--- src/rtl/regfile_pkg.sv ---
// Shared types and sizes for the register-file write-back scheduler.
//   XLen      : data width
//   NReg      : number of architectural registers
//   NRegWidth : register address width
//   wb_src_e  : write-back requester identity (ALU / LSU)
//   wb_req_t  : write-back payload (destination + data)
package regfile_pkg;

   localparam int unsigned XLen      = 32;
   localparam int unsigned NReg      = 32;
   localparam int unsigned NRegWidth = $clog2(NReg);

   typedef enum logic [0:0] {
      WbSrcAlu = 1'b0,
      WbSrcLsu = 1'b1
   } wb_src_e;

   typedef struct packed {
      logic [NRegWidth-1:0] rd;
      logic [XLen-1:0]      wd;
   } wb_req_t;

endpackage

--- src/rtl/wb_arb2.sv ---
// Two-input write-back arbiter (ALU vs LSU), at most one grant per cycle.
// Build option REGFILE_WB_RR_EN:
//   defined   : round-robin; pointer flips after every contested grant
//   undefined : fixed priority, LSU wins (purely combinational, no clock)
// Ports:
//   clk_i, rst_ni            : clock / sync active-low reset (RR build only)
//   alu_valid_i, lsu_valid_i : requests
//   alu_gnt_o, lsu_gnt_o     : grants (combinational)
module wb_arb2
   import regfile_pkg::*;
(
`ifdef REGFILE_WB_RR_EN
   input  logic clk_i,
   input  logic rst_ni,
`endif
   input  logic alu_valid_i,
   input  logic lsu_valid_i,
   output logic alu_gnt_o,
   output logic lsu_gnt_o
);

`ifdef REGFILE_WB_RR_EN
   wb_src_e ptr_q, ptr_d;

   // Pointer register: names the requester that wins the next contest.
   always_ff @(posedge clk_i) begin
      if (!rst_ni) ptr_q <= WbSrcAlu;
      else         ptr_q <= ptr_d;
   end

   // Uncontested grants leave the pointer alone.
   always_comb begin
      ptr_d = ptr_q;
      if (alu_valid_i && lsu_valid_i) begin
         ptr_d = (ptr_q == WbSrcAlu) ? WbSrcLsu : WbSrcAlu;
      end
   end

   always_comb begin
      alu_gnt_o = alu_valid_i && !(lsu_valid_i && (ptr_q == WbSrcLsu));
      lsu_gnt_o = lsu_valid_i && !(alu_valid_i && (ptr_q == WbSrcAlu));
   end
`else
   always_comb begin
      lsu_gnt_o = lsu_valid_i;
      alu_gnt_o = alu_valid_i && !lsu_valid_i;
   end
`endif

endmodule

--- src/rtl/regfile_wb_sched.sv ---
// Write-back scheduler for the single-write-port register file.
// Keeps a per-register busy scoreboard for decode hazard stalls and
// arbitrates ALU/LSU write-backs onto the registered write port.
// Build option REGFILE_WB_RR_EN selects round-robin arbitration
// (default: LSU has fixed priority).
// Ports:
//   clk_i, rst_ni                   : clock, synchronous active-low reset
//   iss_valid_i/iss_rd_i/iss_ready_o: destination reservation at issue
//   rs1_i/rs2_i -> rs1/rs2_busy_o   : scoreboard lookups (combinational)
//   alu_*/lsu_*                     : write-back valid/ready, rd, data
//   we3_o/a3_o/wd3_o                : register file write port (registered)
//   sb_err_o                        : sticky write-back-to-unreserved flag
module regfile_wb_sched #(
   parameter  int unsigned XLen      = regfile_pkg::XLen,
   parameter  int unsigned NReg      = regfile_pkg::NReg,
   localparam int unsigned NRegWidth = $clog2(NReg)
) (
   input  logic                 clk_i,
   input  logic                 rst_ni,
   input  logic                 iss_valid_i,
   input  logic [NRegWidth-1:0] iss_rd_i,
   output logic                 iss_ready_o,
   input  logic [NRegWidth-1:0] rs1_i,
   input  logic [NRegWidth-1:0] rs2_i,
   output logic                 rs1_busy_o,
   output logic                 rs2_busy_o,
   input  logic                 alu_valid_i,
   output logic                 alu_ready_o,
   input  logic [NRegWidth-1:0] alu_rd_i,
   input  logic [XLen-1:0]      alu_wd_i,
   input  logic                 lsu_valid_i,
   output logic                 lsu_ready_o,
   input  logic [NRegWidth-1:0] lsu_rd_i,
   input  logic [XLen-1:0]      lsu_wd_i,
   output logic                 we3_o,
   output logic [NRegWidth-1:0] a3_o,
   output logic [XLen-1:0]      wd3_o,
   output logic                 sb_err_o
);
   import regfile_pkg::*;

   logic [NReg-1:0] busy_q, busy_d;
   logic            alu_gnt, lsu_gnt, gnt_any, wb_err;
   wb_req_t         alu_req, lsu_req, gnt_req;
   wb_src_e         gnt_src;

   wb_arb2 u_arb (
`ifdef REGFILE_WB_RR_EN
      .clk_i       (clk_i),
      .rst_ni      (rst_ni),
`endif
      .alu_valid_i (alu_valid_i),
      .lsu_valid_i (lsu_valid_i),
      .alu_gnt_o   (alu_gnt),
      .lsu_gnt_o   (lsu_gnt)
   );

   // Handshakes, granted request mux and scoreboard lookups.
   always_comb begin
      alu_req     = '{rd: alu_rd_i, wd: alu_wd_i};
      lsu_req     = '{rd: lsu_rd_i, wd: lsu_wd_i};
      gnt_src     = lsu_gnt ? WbSrcLsu : WbSrcAlu;
      gnt_req     = (gnt_src == WbSrcLsu) ? lsu_req : alu_req;
      gnt_any     = rst_ni && (alu_gnt || lsu_gnt);
      alu_ready_o = rst_ni && alu_gnt;
      lsu_ready_o = rst_ni && lsu_gnt;
      iss_ready_o = rst_ni && iss_valid_i && !busy_q[iss_rd_i];
      rs1_busy_o  = busy_q[rs1_i];
      rs2_busy_o  = busy_q[rs2_i];
      wb_err      = gnt_any && (gnt_req.rd != '0) && !busy_q[gnt_req.rd];
   end

   // Clear on the cycle the register file captures, set on accepted issue.
   // Both cannot hit the same register: issue to a busy rd is stalled.
   always_comb begin
      busy_d = busy_q;
      if (we3_o) busy_d[a3_o] = 1'b0;
      if (iss_ready_o && (iss_rd_i != '0)) busy_d[iss_rd_i] = 1'b1;
   end

   always_ff @(posedge clk_i) begin
      if (!rst_ni) begin
         busy_q   <= '0;
         we3_o    <= 1'b0;
         a3_o     <= '0;
         wd3_o    <= '0;
         sb_err_o <= 1'b0;
      end else begin
         busy_q   <= busy_d;
         we3_o    <= gnt_any && (gnt_req.rd != '0);
         sb_err_o <= sb_err_o || wb_err;
         if (gnt_any) begin
            a3_o  <= gnt_req.rd;
            wd3_o <= gnt_req.wd;
         end
      end
   end

endmodule

--- config.mk ---
export PLATFORM = asap7
export DESIGN_NAME = regfile_wb_sched
export DESIGN_NICKNAME = d
export VERILOG_FILES = /design/src/rtl/regfile_pkg.sv /design/src/rtl/wb_arb2.sv /design/src/rtl/regfile_wb_sched.sv
export SDC_FILE = /design/constraint.sdc
export NUM_CORES = 1
export LEC_CHECK = 0
export BUFFER_PORTS_ARGS = -buffer_cell BUFx2_ASAP7_75t_R
export CAP_MARGIN = 5
export CELL_PAD_IN_SITES_DETAIL_PLACEMENT = 1
export CELL_PAD_IN_SITES_GLOBAL_PLACEMENT = 1
export CORE_MARGIN = 1.2
export CORE_UTILIZATION = 45
export CORNER = BC
export CTS_CLUSTER_DIAMETER = 5
export DETAILED_ROUTE_END_ITERATION = 10
export PLACE_DENSITY = 0.86
export SYNTH_ARGS = -nofsm -noshare
export SYNTH_HDL_FRONTEND = slang
export SYNTH_SLANG_ARGS = --single-unit
--- constraint.sdc ---
# times in ps, capacitances in fF
create_clock -name clk_i -period 670 [get_ports clk_i]
set_input_delay 67 -clock clk_i [delete_from_list [all_inputs] [get_ports clk_i]]
set_output_delay 67 -clock clk_i [all_outputs]
set_load 5 [all_outputs]
* Yosys cells after proc, flatten, opt, wreduce, memory -nomap -nowiden
Index checks and enable logic that the tools add are counted.
** Storage, ports and cells
- Logic and storage cells :: 49
- Register bits after elaboration :: 71
- Memories :: 0
- Latch bits :: 0
- Memory bits (read-only) :: 0
- Output and inout port bits :: 44
- Memory bits (writable) :: 0
** Operators by class
- Reduce and logical (&&, ||, !) cells :: 18
- Equal/unequal tests :: 0
- $add $sub $neg :: 0
- Shifts and indexed selects :: 0
- Multiplexer cells :: 16
- Magnitude comparators :: 7
- Bitwise operators :: 3
- Div/mod/pow operators :: 0
- Multipliers :: 0
** Operator list (number)
- $mux 32 :: 2
- $mux 37 :: 1
- $and 32x32->32 :: 1
- $not 32->32 :: 1
- $or 32x32->32 :: 1
- $lt 5x6->1 const B :: 5
- $bmux 1 s5 :: 4
- $logic_and 1x1->1 :: 11
- $demux 1 s5 :: 2
- $ge 5x1->1 const B :: 2
- $reduce_bool 5->1 :: 2
- $mux 1 :: 7
- $logic_not 1->1 :: 3
- $logic_or 1x1->1 :: 2

* Longest topological paths before layout
Gate-level depths: netlist of run 1.
- Depth in word-level cells :: 9
- Depth in mapped cells :: 11

* Cells and area by module
Synthesis of run 1 repeated with hierarchy kept, for this count alone.
** Unflattened totals
- Cells, all modules :: 675
- Area, all modules :: 74.402 µm²
** Modules (own cells, without submodules)
- regfile_wb_sched :: cells each 672, sequential area each 20.704 µm², times used 1, area an instance 74.125 µm²
- wb_arb2 :: cells each 3, sequential area each 0.000 µm², times used 1, area an instance 0.277 µm²

* Worst setup path before layout of run 1
Ideal clock, no wire load.
- Path kind :: input -> output
- From :: input port rs2_i[1]
- To :: output port rs2_busy_o
- Buffers on the path :: 3
- Arrival time :: 235.2 ps
- Slack :: 367.8 ps
- Data required time :: 603.0 ps
- Cell stages on the path :: 8
- Cell sequence :: BUFx2 BUFx2 BUFx2 OA211x2 AO21x1 OA211x2 AO21x1 OA21x2
** On the way
- Word-level cells in the longest chain between the ends :: 2
** Ends and longest elaborated chain
- start, declared :: RTL line regfile_wb_sched.sv:24 : input logic [NRegWidth-1:0] rs2_i,
- $bmux 1 s5 :: RTL line regfile_wb_sched.sv:69 : rs2_busy_o = busy_q[rs2_i];
- $mux 1 (not written as such) :: RTL line regfile_wb_sched.sv:69
- end, declared :: RTL line regfile_wb_sched.sv:26 : output logic rs2_busy_o,
Every way passes these cells. The select of a mux whose other input is x is not followed.

* Worst setup path after layout of run 1
- From :: input port iss_rd_i[0]
- To :: output port iss_ready_o
** On the way
- Word-level cells in the longest chain between the ends :: 4
** Ends and longest elaborated chain
- start, declared :: RTL line regfile_wb_sched.sv:21 : input logic [NRegWidth-1:0] iss_rd_i,
- $bmux 1 s5 :: RTL line regfile_wb_sched.sv:67 : iss_ready_o = rst_ni && iss_valid_i && !busy_q[iss_rd_i];
- $mux 1 (not written as such) :: RTL line regfile_wb_sched.sv:67
- $logic_not 1->1 :: RTL line regfile_wb_sched.sv:67
- $logic_and 1x1->1 :: RTL line regfile_wb_sched.sv:67
- end, declared :: RTL line regfile_wb_sched.sv:22 : output logic iss_ready_o,
Every way passes these cells. The select of a mux whose other input is x is not followed.

==> results of run 1 <==
[metrics by stage]
| step | utilization, % | hold WS (ps) |
|---|---|---|
| floorplan | - | 37.9 |
| global placement | 52.1 | 43.3 |
| detailed placement | 52.1 | 43.2 |
| CTS | 53.6 | 35.2 |
| global route | 53.6 | 33.3 |
| finish | 53.6 | 36.4 |
[power by group]
group | switching (mW) | internal [mW] | leakage, nW
logic | 0.0631 | 0.0546 | 40.0
clock network | 0.0626 | 0.0840 | 1.97
registers | 0.00653 | 0.167 | 11.5
total | 0.132 | 0.306 | 53.5
[metal layers]
metal | share of wire [%] | wire length (µm) | GRT usage (%) | up-vias
M7 | 0 | 0 | 0 | -
M6 | 0 | 0 | 0 | 0
M5 | 7.9 | 170 | 5.54 | 0
M4 | 8.1 | 174 | 2.86 | 116
M3 | 48 | 1040 | 22.7 | 428
M2 | 36 | 764 | 23.2 | 3487
M1 | - | - | - | 2515
[logic make-up (layout without fill, tap and decap cells)]
group	after synthesis	in the layout	synth area share, %
flip-flops	71	71	27.9
AO/OA/AOI/OAI	224	224	32.8
buffers and inverters	129	234	10.6
AND/OR/NAND/NOR	241	241	28.7
[worst max-delay path, delay by kind of cell]
kind            cells  cell delay [ps]
simple gates        3              110
compound gates      2               54
buf+inv             3               94
[cells in the mapped netlist, drive strengths merged]
| library cell | instances |
|---|---|
| AND4 | 1 |
| AO32 | 6 |
| AOI211 | 4 |
| OR4 | 5 |
| INV | 81 |
| OA21 | 11 |
| AOI21 | 28 |
| OR2 | 5 |
| AND3 | 18 |
| OAI22 | 5 |
| AND5 | 1 |
| NAND2 | 52 |
| OR3 | 73 |
| OA211 | 87 |
| AO21 | 76 |
| OAI21 | 5 |
| DFFHQN | 71 |
| AND2 | 40 |
| OA222 | 1 |
| OA31 | 1 |
| NOR2 | 45 |
| OR5 | 1 |
| BUF | 48 |
[state kept, by name, indices dropped and copies added (netlist names)]
| name | cells |
|---|---|
| a3_o | 5 |
| busy_q | 32 |
| sb_err_o | 1 |
| wd3_o | 32 |
| we3_o | 1 |
[worst paths after layout]
| check | from | endpoint |
|---|---|---|
| setup / recovery | iss_rd_i[0] | iss_ready_o |
| hold / removal | lsu_wd_i[6] | wd3_o[6] |
| setup reg to reg | busy_q[11] | busy_q[18] |
| hold reg to reg | busy_q[0] | busy_q[0] |
[area by class of cell]
| class | instances | area [µm²] | share of cell area [%] |
|---|---|---|---|
| well taps | 92 | 2.68 | 3.16 |
| repair buffers | 138 | 10.1 | 11.9 |
| flip-flops and latches | 71 | 20.7 | 24.4 |
| clock inverters | 2 | 0.190 | 0.224 |
| multi-input cells | 465 | 45.5 | 53.7 |
| inverters | 81 | 3.54 | 4.18 |
| clock buffers | 13 | 2.06 | 2.43 |
==> flow_summary_export.csv, run 1 <==
group,metric,value,unit
run_status,status,"finished clean",
global_routing,globalRouteOverflowTotal,0,
clocking,clk_path_buf_depth,2,
power_and_ir_drop,peakVddDrop,1.38,mV
setup_path,worstPathArrival,337,ps
layout,final_area,84.8,µm²
drt,vias,6546,
sta,tightest_slew,262,ps
place,portBuffers,137,
clocking,clk_pin_slew,20,ps
global_routing,grtUsageTotal,11.1,%
job,drv_cap,0,
logic_synthesis,netlist_top_cells_area,"DFFHQNx1, OA211x2, AO21x1",
clocking,post-cts-setup-buffers,0,
logic_synthesis,synth_top_area_share,27.9,%
logic_synthesis,synth-seq-cells,71,
hold_path,worstHoldPathType,"input port to register",
place,dp_slack,272,ps
setup_path,path_cells,"BUFx2 -> NAND2x1 -> OA211x2 -> OR3x1 -> OA211x2 -> OR5x1 -> INVx1 -> BUFx2",
sta,setup_slack,266,ps
sta,tns,0,ps
place,hpwl,1650,µm
sta,setup_viol,0,
power_and_ir_drop,leakage,53.5,nW
sta,max_slew_margin,18.2,%
clocking,cts.sinks,71,
layout,n_antenna_cell,0,
setup_path,max_stage_delay,79,ps
global_routing,grt_max_degree,68,
logic_synthesis,seq_area_frac_synth,27.9,%
drt,wl,2150,µm
drt,wl_per_cell,2.49,µm
layout,area_growth,14.4,%
floorplanning,die_y,15.2,µm
clocking,cts_made_buffers,9,
clocking,clk_latency,47,ps
place,place_area,82.5,µm²
setup_path,crit_type,"input port to output port",
setup_path,crit_slowest_cell,"OR5x1",
clocking,cts-root-buf,"BUFx4",
sta,hold_viol,0,
clocking,htreeDepth,3,
floorplanning,io_pins,138,
logic_synthesis,synth_top_area_cell,"DFFHQNx1",
sta,drv_slew,0,
floorplanning,initial_utilization,46.8,%
setup_path,cp.required,603,ps
logic_synthesis,syn-cell-area,74.1,µm²
layout,instances_no_fill,862,
logic_synthesis,syn_area_per_cell,0.111,µm²
floorplanning,die_w,15.2,µm
setup_path,r2r_setup_slack,366,ps
floorplanning,coreArea,158,µm²
logic_synthesis,ys_types,27,
sta,fin_crit,404,ps
global_routing,grt_pass1_wl,3260,µm
setup_path,path_max_fanout,40,
layout,final_cell_mix,"BUFx2, OA211x2, INVx1",
setup_path,rr_worst_depth,7,
sta,skew,2.95,ps
setup_path,endpoint_kind,"output port",
layout,final_net_count,860,
place,dp_cells,847,
sta,max_freq,2470,MHz
logic_synthesis,postSynthCellCount,665,
power_and_ir_drop,power.density,5160,nW/µm²
layout,final_common_cell,"BUFx2",
clocking,cts_resized,0,
floorplanning,dieArea,232,µm²
logic_synthesis,synth_fp_nets,759,
clocking,tritoncts,"built",
layout,drive_above_1_share,38.7,%
hold_path,min_path_cells,2,
layout,fillers,1226,
logic_synthesis,yosysWarnings,1,
drt,drt_iter0_markers,294,
floorplanning,std_cell_rows,46,
setup_path,worstSetupStartpointType,"input port",
clocking,cts_hold_buffers,0,
global_routing,grt_pass1_vias,6314,
drt,drc,0,
drt,routed_via_density,7.59,
drt,firstDrtPassIters,4,
sta,fin_crit_sh,60.3,%
place,globalplace.congestion,0.630,
power_and_ir_drop,total_power,438,µW
drt,drt.antenna.violating_nets,0,
sta,rsz0062_at_grt,"no",
No activity file was read; power rests on OpenSTA's default activity.
==> inputs of run 2 (changes only) <==
Settings changed: ABC_AREA set to 1, CORE_UTILIZATION 45 to 39, PLACE_DENSITY 0.86 to 0.77.
Clock period 670 ps to 345 ps, I/O delays scaled along.
==> flow_summary_export.csv, run 2 <==
group,metric,value,unit
layout,final_net_count,926,
clocking,cts.sinks,71,
layout,seq_area,20.7,µm²
logic_synthesis,synth_fp_nets,812,
sta,rsz0062_at_grt,"no",
layout,drive_above_1_share,43.7,%
place,globalplace.congestion,0.597,
global_routing,grt_max_degree,38,
sta,fin_crit,275,ps
place,place_area,95.3,µm²
power_and_ir_drop,peakVddDrop,3.53,mV
sta,max_slew_margin,61.8,%
sta,fin_crit_sh,79.7,%
layout,n_antenna_cell,0,
clocking,post-cts-setup-buffers,0,
floorplanning,dieArea,296,µm²
drt,drt_iter0_markers,141,
drt,wl_m2,894,µm
setup_path,endpoint_kind,"output port",
sta,tns,0,ps
setup_path,worstSetupStartpointType,"register",
sta,hold_viol,0,
global_routing,grtUsageTotal,9.24,%
clocking,cts-root-buf,"BUFx4",
drt,wl_m3,1050,µm
sta,max_freq,3640,MHz
clocking,clk_pin_slew,20,ps
layout,multi_input_area,55.6,µm²
sta,drv_slew,0,
power_and_ir_drop,leakage,60.0,nW
clocking,clk_path_buf_depth,2,
drt,wl_per_cell,2.38,µm
setup_path,path_max_fanout,10,
global_routing,grt_pass1_wl,3490,µm
layout,largest_registers,"busy_q x32, wd3_o x32, a3_o x5",
layout,final_cell_mix,"BUFx2, AO21x1, INVx1",
logic_synthesis,syn_area_per_cell,0.119,µm²
sta,setup_viol,0,
logic_synthesis,netlist_top_cells_area,"DFFHQNx1, AO21x1, OA21x2",
clocking,cts_resized,0,
logic_synthesis,yosysWarnings,1,
floorplanning,die_w,17.2,µm
layout,final_util,45.4,%
power_and_ir_drop,power.density,9210,nW/µm²
clocking,tritoncts,"built",
logic_synthesis,seq_area_frac_synth,24.2,%
logic_synthesis,synth_most_common_cell,"AO21x1",
clocking,cts_made_buffers,9,
place,hpwl,1750,µm
setup_path,cp.required,311,ps
drt,wl_m4,180,µm
place,portBuffers,137,
floorplanning,die_y,17.2,µm
drt,routed_via_density,7.01,
layout,final_area,97.7,µm²
run_status,status,"finished clean",
clocking,clk_latency,48,ps
drt,drt.antenna.violating_nets,0,
setup_path,crit_type,"register to output port",
sta,tightest_slew,122,ps
setup_path,worstPathArrival,241,ps
global_routing,grt_pass1_vias,6486,
logic_synthesis,ys_types,33,
sta,skew,2.96,ps
floorplanning,coreArea,215,µm²
logic_synthesis,synth_top_area_share,24.2,%
floorplanning,io_pins,138,
logic_synthesis,async_flop_share,0,%
global_routing,globalRouteOverflowTotal,0,
layout,area_growth,14.1,%
job,drv_cap,0,
hold_path,worstHoldPathType,"input port to register",
drt,drc,0,
floorplanning,std_cell_rows,54,
logic_synthesis,synthTopCellsByCount,"AO21x1, INVx1, OA21x2, DFFHQNx1, AND2x2",
drt,wl,2250,µm
clocking,htreeDepth,3,
layout,fillers,1495,
floorplanning,initial_utilization,39.8,%
clocking,cts_hold_buffers,0,
logic_synthesis,synthFlopType,"DFFHQNx1",
logic_synthesis,postSynthCellCount,718,
drt,firstDrtPassIters,4,
drt,vias,6621,
layout,final_common_cell,"BUFx2",
setup_path,r2r_setup_slack,108,ps
logic_synthesis,synth-seq-cells,71,
logic_synthesis,synth_top_area_cell,"DFFHQNx1",
logic_synthesis,syn-cell-area,85.6,µm²
-- run 2: changes by cell type in the layout (fill, tap and decap cells not counted), moves of 28 or more --
cell,delta
OA211x2,-87
OA21x2,+77
OR3x1,-70
AO21x1,+44
NAND3x2,+29
NOR2x1,-28
-- run 2: logic make-up after synthesis --
kind of cell	synth area share, %
AND/OR/NAND/NOR	26.5
flip-flops	24.2
buffers and inverters	10.9
AO/OA/AOI/OAI	38.4
-- run 2: metrics by stage --
step | power [mW] | setup slack [ps] | hold WS, ps | cells
5_1_grt | 0.925 | 60.2 | 7.81 | 944
3_3_place_gp | 0.618 | 83.3 | 36.8 | 929
2_1_floorplan | 0.563 | 135 | 35.3 | 718
4_1_cts | 0.904 | 69.8 | 9.68 | 944
6_report | 0.900 | 69.9 | 10.7 | 944
3_5_place_dp | 0.620 | 81.1 | 36.7 | 929
-- run 2: worst max-delay path, stage by stage, from the launching register on --
cell      delay [ps]
DFFHQNx1          53
INVx1             20
AOI22x1           12
AOI21x1           12
NOR2x1            13
NAND2x2           12
NOR3x2            32
BUFx2             33
-- run 2: area by class of cell --
cell class / instances / area share, %
multi-input combinational: 497 / 56.9
sequential: 71 / 21.2
timing repair buffer: 148 / 11.3
inverter: 105 / 4.97
tap: 108 / 3.22
clock buffer: 13 / 2.19
clock inverter: 2 / 0.179
-- run 2: worst paths after layout --
path	startpoint	to	cells past startpoint
setup / recovery	busy_q[20]	iss_ready_o	7
hold / removal	alu_wd_i[26]	wd3_o[26]	3
setup reg to reg	busy_q[20]	busy_q[23]	9
hold reg to reg	sb_err_o	sb_err_o	1
-- run 2: per-layer routing --
layer	share of wire (%)	global-route usage [%]	up-vias
M7	0	0	-
M1	-	-	2607
M3	47	17.7	322
M6	0	0	0
M2	40	20.9	3582
M4	8.0	3.06	110
M5	5.5	3.62	0
-- run 2: power by group --
group	internal (mW)	leakage (nW)	switching, mW	total, mW
Sequential	0.329	11.5	0.00736	0.336
Combinational	0.113	46.4	0.158	0.271
Clock	0.169	2.04	0.123	0.292
